--- config.mk ---
export PLATFORM = asap7
export DESIGN_NAME = bawsss_uart_tx
export DESIGN_NICKNAME = d
export VERILOG_FILES = /design/src/rtl/bawsss_uart_pkg.sv /design/src/rtl/bawsss_byte_fifo.sv /design/src/rtl/bawsss_uart_tx.sv
export SDC_FILE = /design/constraint.sdc
export NUM_CORES = 1
export LEC_CHECK = 0
export BUFFER_PORTS_ARGS = -buffer_cell BUFx2_ASAP7_75t_R
export CORE_ASPECT_RATIO = 1.5
export CORE_MARGIN = 0.75
export CORE_UTILIZATION = 40
export CORNER = BC
export DETAILED_ROUTE_END_ITERATION = 8
export PLACE_DENSITY_LB_ADDON = 0.05
export SETUP_SLACK_MARGIN = 10.0
export SYNTH_ARGS = -nofsm -noshare
export SYNTH_HDL_FRONTEND = slang
export SYNTH_SLANG_ARGS = --single-unit
export TNS_END_PERCENT = 100
--- constraint.sdc ---
# times in ps, capacitances in fF
create_clock -name clk -period 305 [get_ports clk]
set_input_delay 45.75 -clock clk [delete_from_list [all_inputs] [get_ports clk]]
set_output_delay 45.75 -clock clk [all_outputs]
set_load 0.5 [all_outputs]
--- src/rtl/bawsss_uart_pkg.sv ---
// -----------------------------------------------------------------------------
// bawsss_uart_pkg
// Shared types and constants for the memory-mapped UART transmitter.
//   uart_state_t : serialiser FSM states
//   STAT_*       : bit positions inside the 16-bit status word
// -----------------------------------------------------------------------------
package bawsss_uart_pkg;

    typedef enum logic [1:0] {
        IDLE  = 2'd0,
        START = 2'd1,
        DATA  = 2'd2,
        STOP  = 2'd3
    } uart_state_t;

    localparam int STAT_BUSY  = 0;
    localparam int STAT_EMPTY = 1;
    localparam int STAT_FULL  = 2;
    localparam int STAT_OVF   = 3;

endpackage

--- src/rtl/bawsss_byte_fifo.sv ---
// -----------------------------------------------------------------------------
// bawsss_byte_fifo
// Synchronous byte FIFO with a combinational head read.
// Ports:
//   clk       : system clock, rising edge
//   rst       : synchronous active-high reset, empties the FIFO
//   push      : write request for push_data
//   push_data : byte to enqueue
//   pop       : remove the head entry (ignored when empty)
//   head      : current head entry, valid while empty=0
//   full      : count == DEPTH
//   empty     : count == 0
//   count     : number of stored entries
// A push while full is still accepted if a pop happens in the same cycle.
// -----------------------------------------------------------------------------
module bawsss_byte_fifo #(
    parameter int DEPTH = 8
) (
    input  logic                       clk,
    input  logic                       rst,
    input  logic                       push,
    input  logic [7:0]                 push_data,
    input  logic                       pop,
    output logic [7:0]                 head,
    output logic                       full,
    output logic                       empty,
    output logic [$clog2(DEPTH):0]     count
);

    localparam int AW = $clog2(DEPTH);

    logic [7:0]    mem [DEPTH];
    logic [AW-1:0] wr_ptr;
    logic [AW-1:0] rd_ptr;
    logic [AW:0]   count_q;
    logic          do_push;
    logic          do_pop;

    // Status flags come straight from the registered occupancy count.
    assign full  = (count_q == (AW+1)'(DEPTH));
    assign empty = (count_q == '0);
    assign count = count_q;
    assign head  = mem[rd_ptr];

    // When full, the slot being written is the one the pop frees, so the
    // head is read out before it is overwritten at the same edge.
    assign do_pop  = pop && !empty;
    assign do_push = push && (!full || do_pop);

    // Pointers wrap naturally because DEPTH is a power of two.
    always_ff @(posedge clk) begin
        if (rst) begin
            wr_ptr  <= '0;
            rd_ptr  <= '0;
            count_q <= '0;
        end else begin
            if (do_push) begin
                wr_ptr <= wr_ptr + 1'b1;
            end
            if (do_pop) begin
                rd_ptr <= rd_ptr + 1'b1;
            end
            case ({do_push, do_pop})
                2'b10:   count_q <= count_q + 1'b1;
                2'b01:   count_q <= count_q - 1'b1;
                default: count_q <= count_q;
            endcase
        end
    end

    // Storage array has no reset; contents are only observed through head
    // while the FIFO is non-empty.
    always_ff @(posedge clk) begin
        if (do_push) begin
            mem[wr_ptr] <= push_data;
        end
    end

endmodule

--- src/rtl/bawsss_uart_tx.sv ---
// -----------------------------------------------------------------------------
// bawsss_uart_tx
// Memory-mapped 8N1 UART transmitter on the CPU data-store bus.
// Ports:
//   clk        : system clock, rising edge
//   rst        : synchronous active-high reset; aborts any frame in flight
//   memWrite   : CPU store strobe
//   address    : CPU data address
//   writeData  : CPU store data (low byte enqueued on DATA_ADDR stores)
//   statusData : {12'b0, overflow, full, empty, busy}
//   tx         : registered serial line, idles high
//   busy       : FSM active or bytes still queued
// Stores to STATUS_ADDR with writeData[0]=1 clear the sticky overflow flag.
// -----------------------------------------------------------------------------
module bawsss_uart_tx
    import bawsss_uart_pkg::*;
#(
    parameter logic [15:0] DATA_ADDR    = 16'hFF00,
    parameter logic [15:0] STATUS_ADDR  = 16'hFF02,
    parameter int          CLKS_PER_BIT = 16,
    parameter int          FIFO_DEPTH   = 8
) (
    input  logic        clk,
    input  logic        rst,
    input  logic        memWrite,
    input  logic [15:0] address,
    input  logic [15:0] writeData,
    output logic [15:0] statusData,
    output logic        tx,
    output logic        busy
);

    localparam int BW = (CLKS_PER_BIT > 2) ? $clog2(CLKS_PER_BIT) : 1;
    localparam logic [BW-1:0] BAUD_LAST = BW'(CLKS_PER_BIT - 1);

    uart_state_t   state;
    uart_state_t   state_next;
    logic [BW-1:0] baud;
    logic [BW-1:0] baud_next;
    logic [2:0]    bit_idx;
    logic [2:0]    bit_next;
    logic [7:0]    shift;
    logic [7:0]    shift_next;
    logic          tx_next;
    logic          overflow;

    logic          data_store;
    logic          clear_store;
    logic          refused;
    logic          fifo_pop;
    logic [7:0]    fifo_head;
    logic          fifo_full;
    logic          fifo_empty;
    logic [$clog2(FIFO_DEPTH):0] unused_fifo_count;
    logic          unused_high_byte;

    assign data_store       = memWrite && (address == DATA_ADDR);
    assign clear_store      = memWrite && (address == STATUS_ADDR) && writeData[0];
    assign refused          = data_store && fifo_full && !fifo_pop;
    assign unused_high_byte = ^writeData[15:8];

    bawsss_byte_fifo #(
        .DEPTH (FIFO_DEPTH)
    ) u_fifo (
        .clk       (clk),
        .rst       (rst),
        .push      (data_store),
        .push_data (writeData[7:0]),
        .pop       (fifo_pop),
        .head      (fifo_head),
        .full      (fifo_full),
        .empty     (fifo_empty),
        .count     (unused_fifo_count)
    );

    // Sticky overflow: a refused push in the same cycle as a clear leaves
    // the flag set.
    always_ff @(posedge clk) begin
        if (rst) begin
            overflow <= 1'b0;
        end else if (refused) begin
            overflow <= 1'b1;
        end else if (clear_store) begin
            overflow <= 1'b0;
        end
    end

    // Serialiser state registers. tx is registered from the next-state
    // decode so the line changes on the same edge the state does.
    always_ff @(posedge clk) begin
        if (rst) begin
            state   <= IDLE;
            baud    <= '0;
            bit_idx <= '0;
            shift   <= '0;
            tx      <= 1'b1;
        end else begin
            state   <= state_next;
            baud    <= baud_next;
            bit_idx <= bit_next;
            shift   <= shift_next;
            tx      <= tx_next;
        end
    end

    // Next-state decode. The last STOP cycle chains straight into START
    // when another byte is waiting so frames stay back to back.
    always_comb begin
        state_next = state;
        baud_next  = baud;
        bit_next   = bit_idx;
        shift_next = shift;
        fifo_pop   = 1'b0;
        case (state)
            IDLE: begin
                if (!fifo_empty) begin
                    fifo_pop   = 1'b1;
                    shift_next = fifo_head;
                    baud_next  = '0;
                    state_next = START;
                end
            end
            START: begin
                if (baud == BAUD_LAST) begin
                    baud_next  = '0;
                    bit_next   = '0;
                    state_next = DATA;
                end else begin
                    baud_next = baud + 1'b1;
                end
            end
            DATA: begin
                if (baud == BAUD_LAST) begin
                    baud_next  = '0;
                    shift_next = {1'b0, shift[7:1]};
                    if (bit_idx == 3'd7) begin
                        state_next = STOP;
                    end else begin
                        bit_next = bit_idx + 3'd1;
                    end
                end else begin
                    baud_next = baud + 1'b1;
                end
            end
            STOP: begin
                if (baud == BAUD_LAST) begin
                    baud_next = '0;
                    if (!fifo_empty) begin
                        fifo_pop   = 1'b1;
                        shift_next = fifo_head;
                        state_next = START;
                    end else begin
                        state_next = IDLE;
                    end
                end else begin
                    baud_next = baud + 1'b1;
                end
            end
            default: begin
                state_next = IDLE;
            end
        endcase
    end

    // Line level for the upcoming cycle, LSB first during DATA.
    always_comb begin
        tx_next = 1'b1;
        case (state_next)
            START:   tx_next = 1'b0;
            DATA:    tx_next = shift_next[0];
            default: tx_next = 1'b1;
        endcase
    end

    // Status word assembled from registered state only.
    always_comb begin
        busy                   = (state != IDLE) || !fifo_empty;
        statusData             = '0;
        statusData[STAT_BUSY]  = busy;
        statusData[STAT_EMPTY] = fifo_empty;
        statusData[STAT_FULL]  = fifo_full;
        statusData[STAT_OVF]   = overflow;
    end

endmodule

### Word level (Yosys, flattened, before mapping)

Memory sizes are Yosys's and may differ from the RTL's. A register that Yosys moved wholly into a read port is not among the register bits.
Cells that the tools add are included.

* register bits: 29
* latch bits: 0
* RAM bits: 64
* bits in read-only memories: 0
* output and inout port bits: 18
* logic and storage cells: 85
* memories kept: 1

* $add $sub $neg: 6
* $mul: 0
* divide/modulo/power cells: 0
* order comparisons: 0
* equal/unequal tests: 17
* shift-type cells: 0
* muxes and demuxes: 29
* bitwise operators: 0
* reductions and logical operators: 22

Memories
* u_fifo.mem: depth 8, width 8, rd ports 1, clocked after memory_dff 1, write ports 1, RTL line bawsss_byte_fifo.sv:32 `logic [7:0] mem [DEPTH];`

Operators with widths (count)
* $eq A16 B16 Y1 const B: 2
* $mux W8: 3
* $pmux W8 S3: 1
* $pmux W4 S2: 2
* $mux W3: 5
* $mux W2: 5
* $ne A2 B2 Y1 const B: 5
* $add A3 B1 Y3 const B: 3
* $add A4 B1 Y4 const B: 2
* $eq A2 B2 Y1 const B: 4
* $eq A4 B4 Y1 const B: 2
* $mux W4: 2
* $pmux W2 S4: 1
* $reduce_bool A2 Y1: 4
* $logic_and A1 B1 Y1: 7
* $mux W1: 7
* $eq A2 B1 Y1 const B: 3
* $pmux W3 S2: 1
* $logic_not A4 Y1: 1
* $pmux W1 S2: 2
* $reduce_and A4 Y1: 1
* $sub A4 B1 Y4 const B: 1
* $eq A3 B3 Y1 const B: 1
* $logic_not A1 Y1: 3
* other kinds (5): 6

### Depth between registers and ports, before layout

Gate-level depths: netlist of the first run.

* depth after elaboration: 9
* gate-level depth with buffers: 10
* mapped depth without buffers: 10

### Hierarchy

From an unflattened synthesis of the first run, not the netlist that was laid out.

* cells, all modules: 623
* area, all modules: 74.839 um2

By module, submodules not included
* bawsss_byte_fifo: instances 1, cells an instance 452, area an instance 54.704 um2, sequential area each 22.453 um2
* bawsss_uart_tx: instances 1, cells an instance 171, area an instance 20.135 um2, sequential area each 5.540 um2

### Worst setup path before layout of the first run

Ideal clock, no wire load.

* path type: flip-flop to flip-flop
* start point: reg baud[0]
* end point: mem u_fifo.mem[4][6]
* library setup time: 7.0 ps
* arrival time: 242.3 ps
* data required time: 298.0 ps
* slack: 55.6 ps
* cell stages (with the launch flop): 10
* cell sequence: DFFHQNx1 -> OR4x1 -> BUFx6f -> AOI211x1 -> OR2x2 -> BUFx6f -> AND5x2 -> BUFx6f -> NOR2x1 -> AO21x2

* word-level cells in the longest chain between the ends: 8

RTL lines
* start: declaration: RTL line bawsss_uart_tx.sv:38 `logic [BW-1:0] baud;`
* start signal: assignment: RTL line bawsss_uart_tx.sv:99 `baud <= baud_next;`
* $eq A4 B4 Y1: RTL line bawsss_uart_tx.sv:146 `if (baud == BAUD_LAST) begin`
* $mux W1: RTL line bawsss_uart_tx.sv:146
* $pmux W1 S2: RTL line bawsss_uart_tx.sv:114 `case (state)`
* $logic_and A1 B1 Y1: RTL line bawsss_byte_fifo.sv:47 `assign do_pop = pop && !empty;`
* $logic_or A1 B1 Y1: RTL line bawsss_byte_fifo.sv:48 `assign do_push = push && (!full || do_pop);`
* $logic_and A1 B1 Y1: RTL line bawsss_byte_fifo.sv:48
* $mux W1: RTL line bawsss_byte_fifo.sv:74 `if (do_push) begin`
* $mux W1 (not written as such): RTL line bawsss_byte_fifo.sv:75 `mem[wr_ptr] <= push_data;`
* end: declaration: RTL line bawsss_byte_fifo.sv:32

No other way between the ends.

### Final worst setup path of the first run

* start point: reg u_fifo.count_q[2] (netlist: u_fifo.count[2])
* end point: reg u_fifo.count_q[0] (netlist: u_fifo.count[0])

* word-level cells in the longest chain between the ends: 9
* elaborated cells on any way between the ends: 14

RTL lines
* start: declaration: RTL line bawsss_byte_fifo.sv:35 `logic [AW:0] count_q;`
* start signal: assignment: RTL line bawsss_byte_fifo.sv:64 `2'b10: count_q <= count_q + 1'b1;`
* start signal: assignment: RTL line bawsss_byte_fifo.sv:65 `2'b01: count_q <= count_q - 1'b1;`
* start signal: assignment: RTL line bawsss_byte_fifo.sv:66 `default: count_q <= count_q;`
* $logic_not A4 Y1: RTL line bawsss_byte_fifo.sv:41 `assign empty = (count_q == '0);`
* $mux W1: RTL line bawsss_uart_tx.sv:116, bawsss_uart_tx.sv:148
* $mux W1: RTL line bawsss_uart_tx.sv:146
* $pmux W1 S2: RTL line bawsss_uart_tx.sv:114
* $logic_and A1 B1 Y1: RTL line bawsss_byte_fifo.sv:47
* $logic_or A1 B1 Y1: RTL line bawsss_byte_fifo.sv:48
* $logic_and A1 B1 Y1: RTL line bawsss_byte_fifo.sv:48
* $eq A2 B1 Y1 / $eq A2 B2 Y1 (equally long branches): RTL line bawsss_byte_fifo.sv:63 `case ({do_push, do_pop})`
* $pmux W4 S2 / $reduce_bool A2 Y1 (equally long branches)

Several ways; a longest one is shown, not always the timed one.
A chain may end at the register's enable or synchronous reset.

==> run metrics, run 1 <==
outcome=completed; VDD IR max=0.007963 V; count leader, synth=DFFHQNx1; DRT M2 WL=509 um; wire length of the first global-routing pass=2176 um; P_leak=48.23 nW; post_cts resized=0; worst clock skew=3.567 ps; final cycle utilization of the critical path=84.55%; Power, Total=0.001344 W; max-slew violation count=0; M3 routed WL=751 um; Worst-Margin Slew=122.7 ps; layout overhead on the synthesized area=7.697%; M3 Use GR=17.60%; busiest grt layer=M3; htree depth=3; wire per inst=1.955 um; Die Span Y=17.82 um; dpl cell area=74.14 um^2; via count=4599; Setup crit end kind=flip-flop; antenna fix cells=0; Setup WS pre-CTS=26.21 ps; fraction of layout instances using a drive strength above 1=29.02%; Synth area leaders=DFFHQNx1 (39%), AO21x1 (9.9%), NOR2x1 (9.7%); FMAX=3.878 GHz; clock latency on the worst-skew pair=50 ps; Max Cap Violations=0; drt via density=6.646; max_slew headroom=61.64%; M4 GRT Util=1.487%; TNS Setup=0 ps; Worst Slack Setup Final=47.13 ps; Finish-stage setup viols=0; Bufs on Longest Clock Path=2; count of cell types in the netlist=39; largest net degree at the start of global routing=31; initial cell density of the core=40.40%; M2 usage=15.73%; Pre-antenna DRT Iters=3; core area=175.8 um^2; cell area after synthesis=71.03 um^2; sequential element share of the synthesized area=39.41%; Post-Syn Instances=551; M4 wire len=47 um; HP Class=in2reg; top cells by count, synth=DFFHQNx1 (96), AO21x1 (80), NOR2x1 (79), INVx1 (41), BUFx2 (36); highest fanout seen on the critical path=12; TritonCTS Buffers=9; Seq cells post-synth=96; Iter 0 DRT Violations=90; final std cells w/o fill=692; RSZ-0062 raised after global routing=false; Avg Cell Area, Syn=0.1289 um^2; Die W=12.38 um; multi-input logic area=36.86 um^2; Total GRT Usage=7.783%; Synth warnings=1; root buffer cell=BUFx4; number of placement rows=60; total congestion overflow=0; Worst-path clk slew=22 ps; critical path arrival=299 ps; number of global-route vias before repair=4533; Synth area leader=DFFHQNx1; die footprint=220.6 um^2; Clock Sinks=96; routability cong.=0.5306; hold_sp=writeData[7]; placed cells=676; Hold Fails Final Rpt=0; I/O pins=53; Finished Cell Area=76.50 um^2; Post-CTS Repair Setup Buffers=0; IO Port Bufs=32; share of the synthesized area in the top cell type=39.41%; dominant synthesized flop cell=DFFHQNx1; asr flop ratio synth=0%; Worst EP required=346 ps; worst r2r src=u_fifo.count[2]; Antenna Nets Post-Route=0; CTS Hold Buffers Added=0; fill count=914; Startpoint Class=flip-flop; CTS tree=done; Crit Path Category=reg2reg; drt total wl=1353 um; Final min period=257.9 ps; Reg area=27.99 um^2; HPWL after DPL=927.2 um; Final nets=603; Critical Path Source=u_fifo.count[2]; pwr/cell area=17570 nW/um^2; DRC=0
[per-stage QoR]
step	util, %	hold slack, ps
5_1_grt	43.51	13.51
4_1_cts	43.51	14.16
3_5_place_dp	42.16	43.91
2_1_floorplan	-	42.47
6_report	43.51	16.12
3_3_place_gp	42.16	44.38
[metal layers]
layer / vias to the layer above / part of all wire (%)
M7: - / 0
M6: 0 / 0
M5: 0 / 3.3
M4: 54 / 3.5
M3: 155 / 56
M2: 2501 / 38
M1: 1889 / -
[flip-flops by register name (all words and copies together), names as in the netlist, named ones only]
register       flops
u_fifo.mem        64
shift              8
baud               4
u_fifo.count       4
bit_idx            3
u_fifo.rd_ptr      3
u_fifo.wr_ptr      3
state              2
overflow           1
tx                 1
[final cells by class]
class                   instances  share of cell area, %
clock buffers                  14                  2.897
repair buffers                 43                  4.383
inverters                      43                  2.497
tie cells                      12                 0.6861
clock inverters                 2                 0.1906
flip-flops and latches         96                  36.59
multi-input cells             362                  48.18
well taps                     120                  4.574
[critical path, cell delays in order, from the launching register on]
cell	delay, ps
DFFHQNx1	49
AND3x2	30
NAND2x2	12
INVx2	8
BUFx3	22
AO211x2	34
AND5x1	33
AO21x1	19
XNOR2x2	23
AND2x2	14
[layout by cell type, fill, tap and decap left out, types with 10 or more instances in the layout]
cell and instances:
OR3x1 17, NOR2x1 79, INVx1 41, AO21x2 12
BUFx3 10, NAND2x1 23, DFFHQNx1 96, OR2x2 17
BUFx2 33, AO21x1 80, OA21x2 11, TIELOx1 12
AND2x2 21, OA211x2 28
[final timing paths]
kind,end,slack (ps),depth (start not counted)
setup / recovery,u_fifo.count[0],47,9
setup reg to reg,u_fifo.count[0],47,9
hold reg to reg,shift[2],45,1
hold / removal,u_fifo.mem[7][7],16,2
[power breakdown]
group	internal, W	switching (W)	leakage, nW
logic	0.000195	0.000222	33.1
clock network	0.000195	0.000166	2.05
registers	0.000531	0.0000342	13.1
[cell families (layout without fill, tap and decap cells)]
logic type	after synthesis	count (layout)	share of synthesized area, %
adders and majority gates	1	1	0.2874
buffers and inverters	92	102	8.641
xor gates and xnor gates	4	4	0.9031
AOI/OAI and AO/OA	163	163	24.20
DFF	96	96	39.41
and+or+nand+nor	194	194	26.50
other	1	12	0.06158
(Power assumes the default switching activity.)
==> run 2: changes to the inputs <==
clock period = 230 ps   (was 305 ps; I/O delays follow)
==> run metrics, run 2 (synthesized netlist as in run 1, its figures left out) <==
Worst Slack Setup Final=5.039 ps (-42.09 ps); htree depth=3 (unchanged); Crit Path Category=reg2reg; final cycle utilization of the critical path=97.81% (+13 points); initial cell density of the core=40.40% (unchanged); clock latency on the worst-skew pair=51 ps (about the same); RR Endpoint=u_fifo.mem[7][5]; Max Cap Violations=0 (unchanged); core area=175.8 um^2 (unchanged); hold_sp=writeData[4]; Clock Sinks=96 (unchanged); RSZ-0062 raised after global routing=true; TritonCTS Buffers=9 (unchanged); Finished Cell Area=84.18 um^2 (+10%); most frequent cells in the layout=DFFHQNx1 (96), AO21x1 (79), INVx1 (41), NOR2x2 (41), NOR2x1 (38); top flop regs=u_fifo.mem (64), shift (8); hold path depth=2 (unchanged); FMAX=4.445 GHz (+15%); fraction of layout instances using a drive strength above 1=40.98% (+12 points); wire length of the first global-routing pass=2179 um (+0.14%); HPWL after DPL=1005 um (+8.4%); root buffer cell=BUFx4; highest fanout seen on the critical path=16 (+4); Final min period=225.0 ps (-32.91 ps); setup slack, reg-to-reg=5 ps (-42 ps); HP Class=in2reg; Worst-path clk slew=22 ps (about the same); die footprint=220.6 um^2 (unchanged); wire per inst=1.981 um (+1.3%); dpl cell area=77.73 um^2 (+4.8%); Final nets=646 (+7.1%); outcome=completed; Worst-Margin Slew=76.99 ps (-45.76 ps); Setup WS pre-CTS=-1.316 ps (-27.53 ps); Die Span Y=17.82 um (unchanged); drt via density=6.444 (-3.0%); DRC=0 (unchanged); drt total wl=1456 um (+7.6%); IO Port Bufs=32 (unchanged); pwr/cell area=21920 nW/um^2 (+25%); Hold Fails Final Rpt=0 (unchanged); max-slew violation count=0 (unchanged); most common cell after layout, fill and taps aside=DFFHQNx1; Bufs on Longest Clock Path=2 (unchanged); CTS tree=done; Hold Crit Endpoint=u_fifo.mem[1][4]; Worst EP required=280 ps (-66 ps); worst r2r src=u_fifo.count[1]; Setup crit end kind=flip-flop; cell depth of the worst flop-to-flop path=9 (unchanged); worst clock skew=4.432 ps (+0.8642 ps); number of placement rows=60 (unchanged); VDD IR max=0.01168 V (+47%); Startpoint Class=flip-flop; total congestion overflow=0 (unchanged); Power, Total=0.001845 W (+37%); P_leak=59.03 nW (+22%); largest net degree at the start of global routing=31 (unchanged); Top reg by flops=u_fifo.mem; Antenna Nets Post-Route=0 (unchanged); Pre-antenna DRT Iters=2 (-1); layout overhead on the synthesized area=18.51%; final hold slack=2.928 ps (-13.20 ps); critical path arrival=275 ps (-24 ps); Iter 0 DRT Violations=68 (-24%); max reg flops=64 (unchanged); number of global-route vias before repair=4509 (-0.53%); routability cong.=0.5336 (+0.57%); via count=4736 (+3.0%); Finish-stage setup viols=0 (unchanged); Total GRT Usage=7.860% (+0.077 points); Die W=12.38 um (unchanged); fill count=959 (+4.9%); antenna fix cells=0 (unchanged); max_slew headroom=75.94% (+14 points); I/O pins=53 (unchanged)
==> run 2: cell count changes in the layout (fill, tap and decap cells not counted), sizes merged <==
cell,before,now
BUF,57,97
CKINVDC,0,1
INV,45,46
OR2,17,18
==> run 2: worst max path at each step <==
stage               cells past startpoint             from          endpoint  slack, ps
global placement                       11      address[13]   u_fifo.count[2]        0.1
floorplan                               9          baud[0]  u_fifo.mem[4][6]        -13
CTS                                    10  u_fifo.count[1]   u_fifo.count[2]          6
detailed placement                     11      address[13]   u_fifo.count[2]         -1
finish                                  9  u_fifo.count[1]  u_fifo.mem[7][5]          5
global route                            9  u_fifo.count[1]  u_fifo.mem[7][5]         -4
==> run 2: metal layers <==
| layer | GRT usage (%) | wire length (um) | vias up |
|---|---|---|---|
| M5 | 2.345 | 44 | 0 |
| M7 | 0 | 0 | - |
| M3 | 17.29 | 794 | 143 |
| M1 | - | - | 1976 |
| M4 | 1.762 | 61 | 45 |
| M2 | 16.56 | 556 | 2572 |
| M6 | 0 | 0 | 0 |
==> run 2: cell type report <==
type | instances | area (um^2) | area share (%)
repair buffers | 85 | 8.398 | 9.976
clock inverters | 4 | 0.5832 | 0.6928
multi-input cells | 363 | 39.60 | 47.04
clock buffers | 12 | 1.662 | 1.974
flip-flops and latches | 96 | 27.99 | 33.25
inverters | 43 | 1.925 | 2.286
tie cells | 12 | 0.5249 | 0.6235
well taps | 120 | 3.499 | 4.157
==> run 2: timing repair <==
item / 4_1_cts / 5_1_grt
hold buffers: 0 / 0
gates resized for setup: 1 / 63
setup endpoints to repair: 46 / 58
pin swaps: 1 / 9
gates cloned: 0 / 5
setup buffers: 1 / 6
==> run 2: metrics by stage <==
stage               TNS (ps)  util (%)  instances
CTS                        0     45.58        724
detailed placement    -1.316     44.20        707
global route          -18.79     47.88        735
finish                     0     47.88        735
floorplan             -496.2         -        562
global placement           0     44.20        707
==> run 2: worst max-delay path: stages, from the launching register on <==
cell,delay (ps)
DFFHQNx1,45
AND3x4,25
NAND2x2,10
INVx3,7
AOI211x1,24
OR2x6,27
AND4x2,27
BUFx6f,17
NOR2x1,11
AO21x1,16
==> run 2: power by group <==
group          switching (W)  internal [W]  total (W)
sequential         0.0000361      0.000704   0.000740
combinational       0.000332      0.000342   0.000674
clock               0.000232      0.000199   0.000431
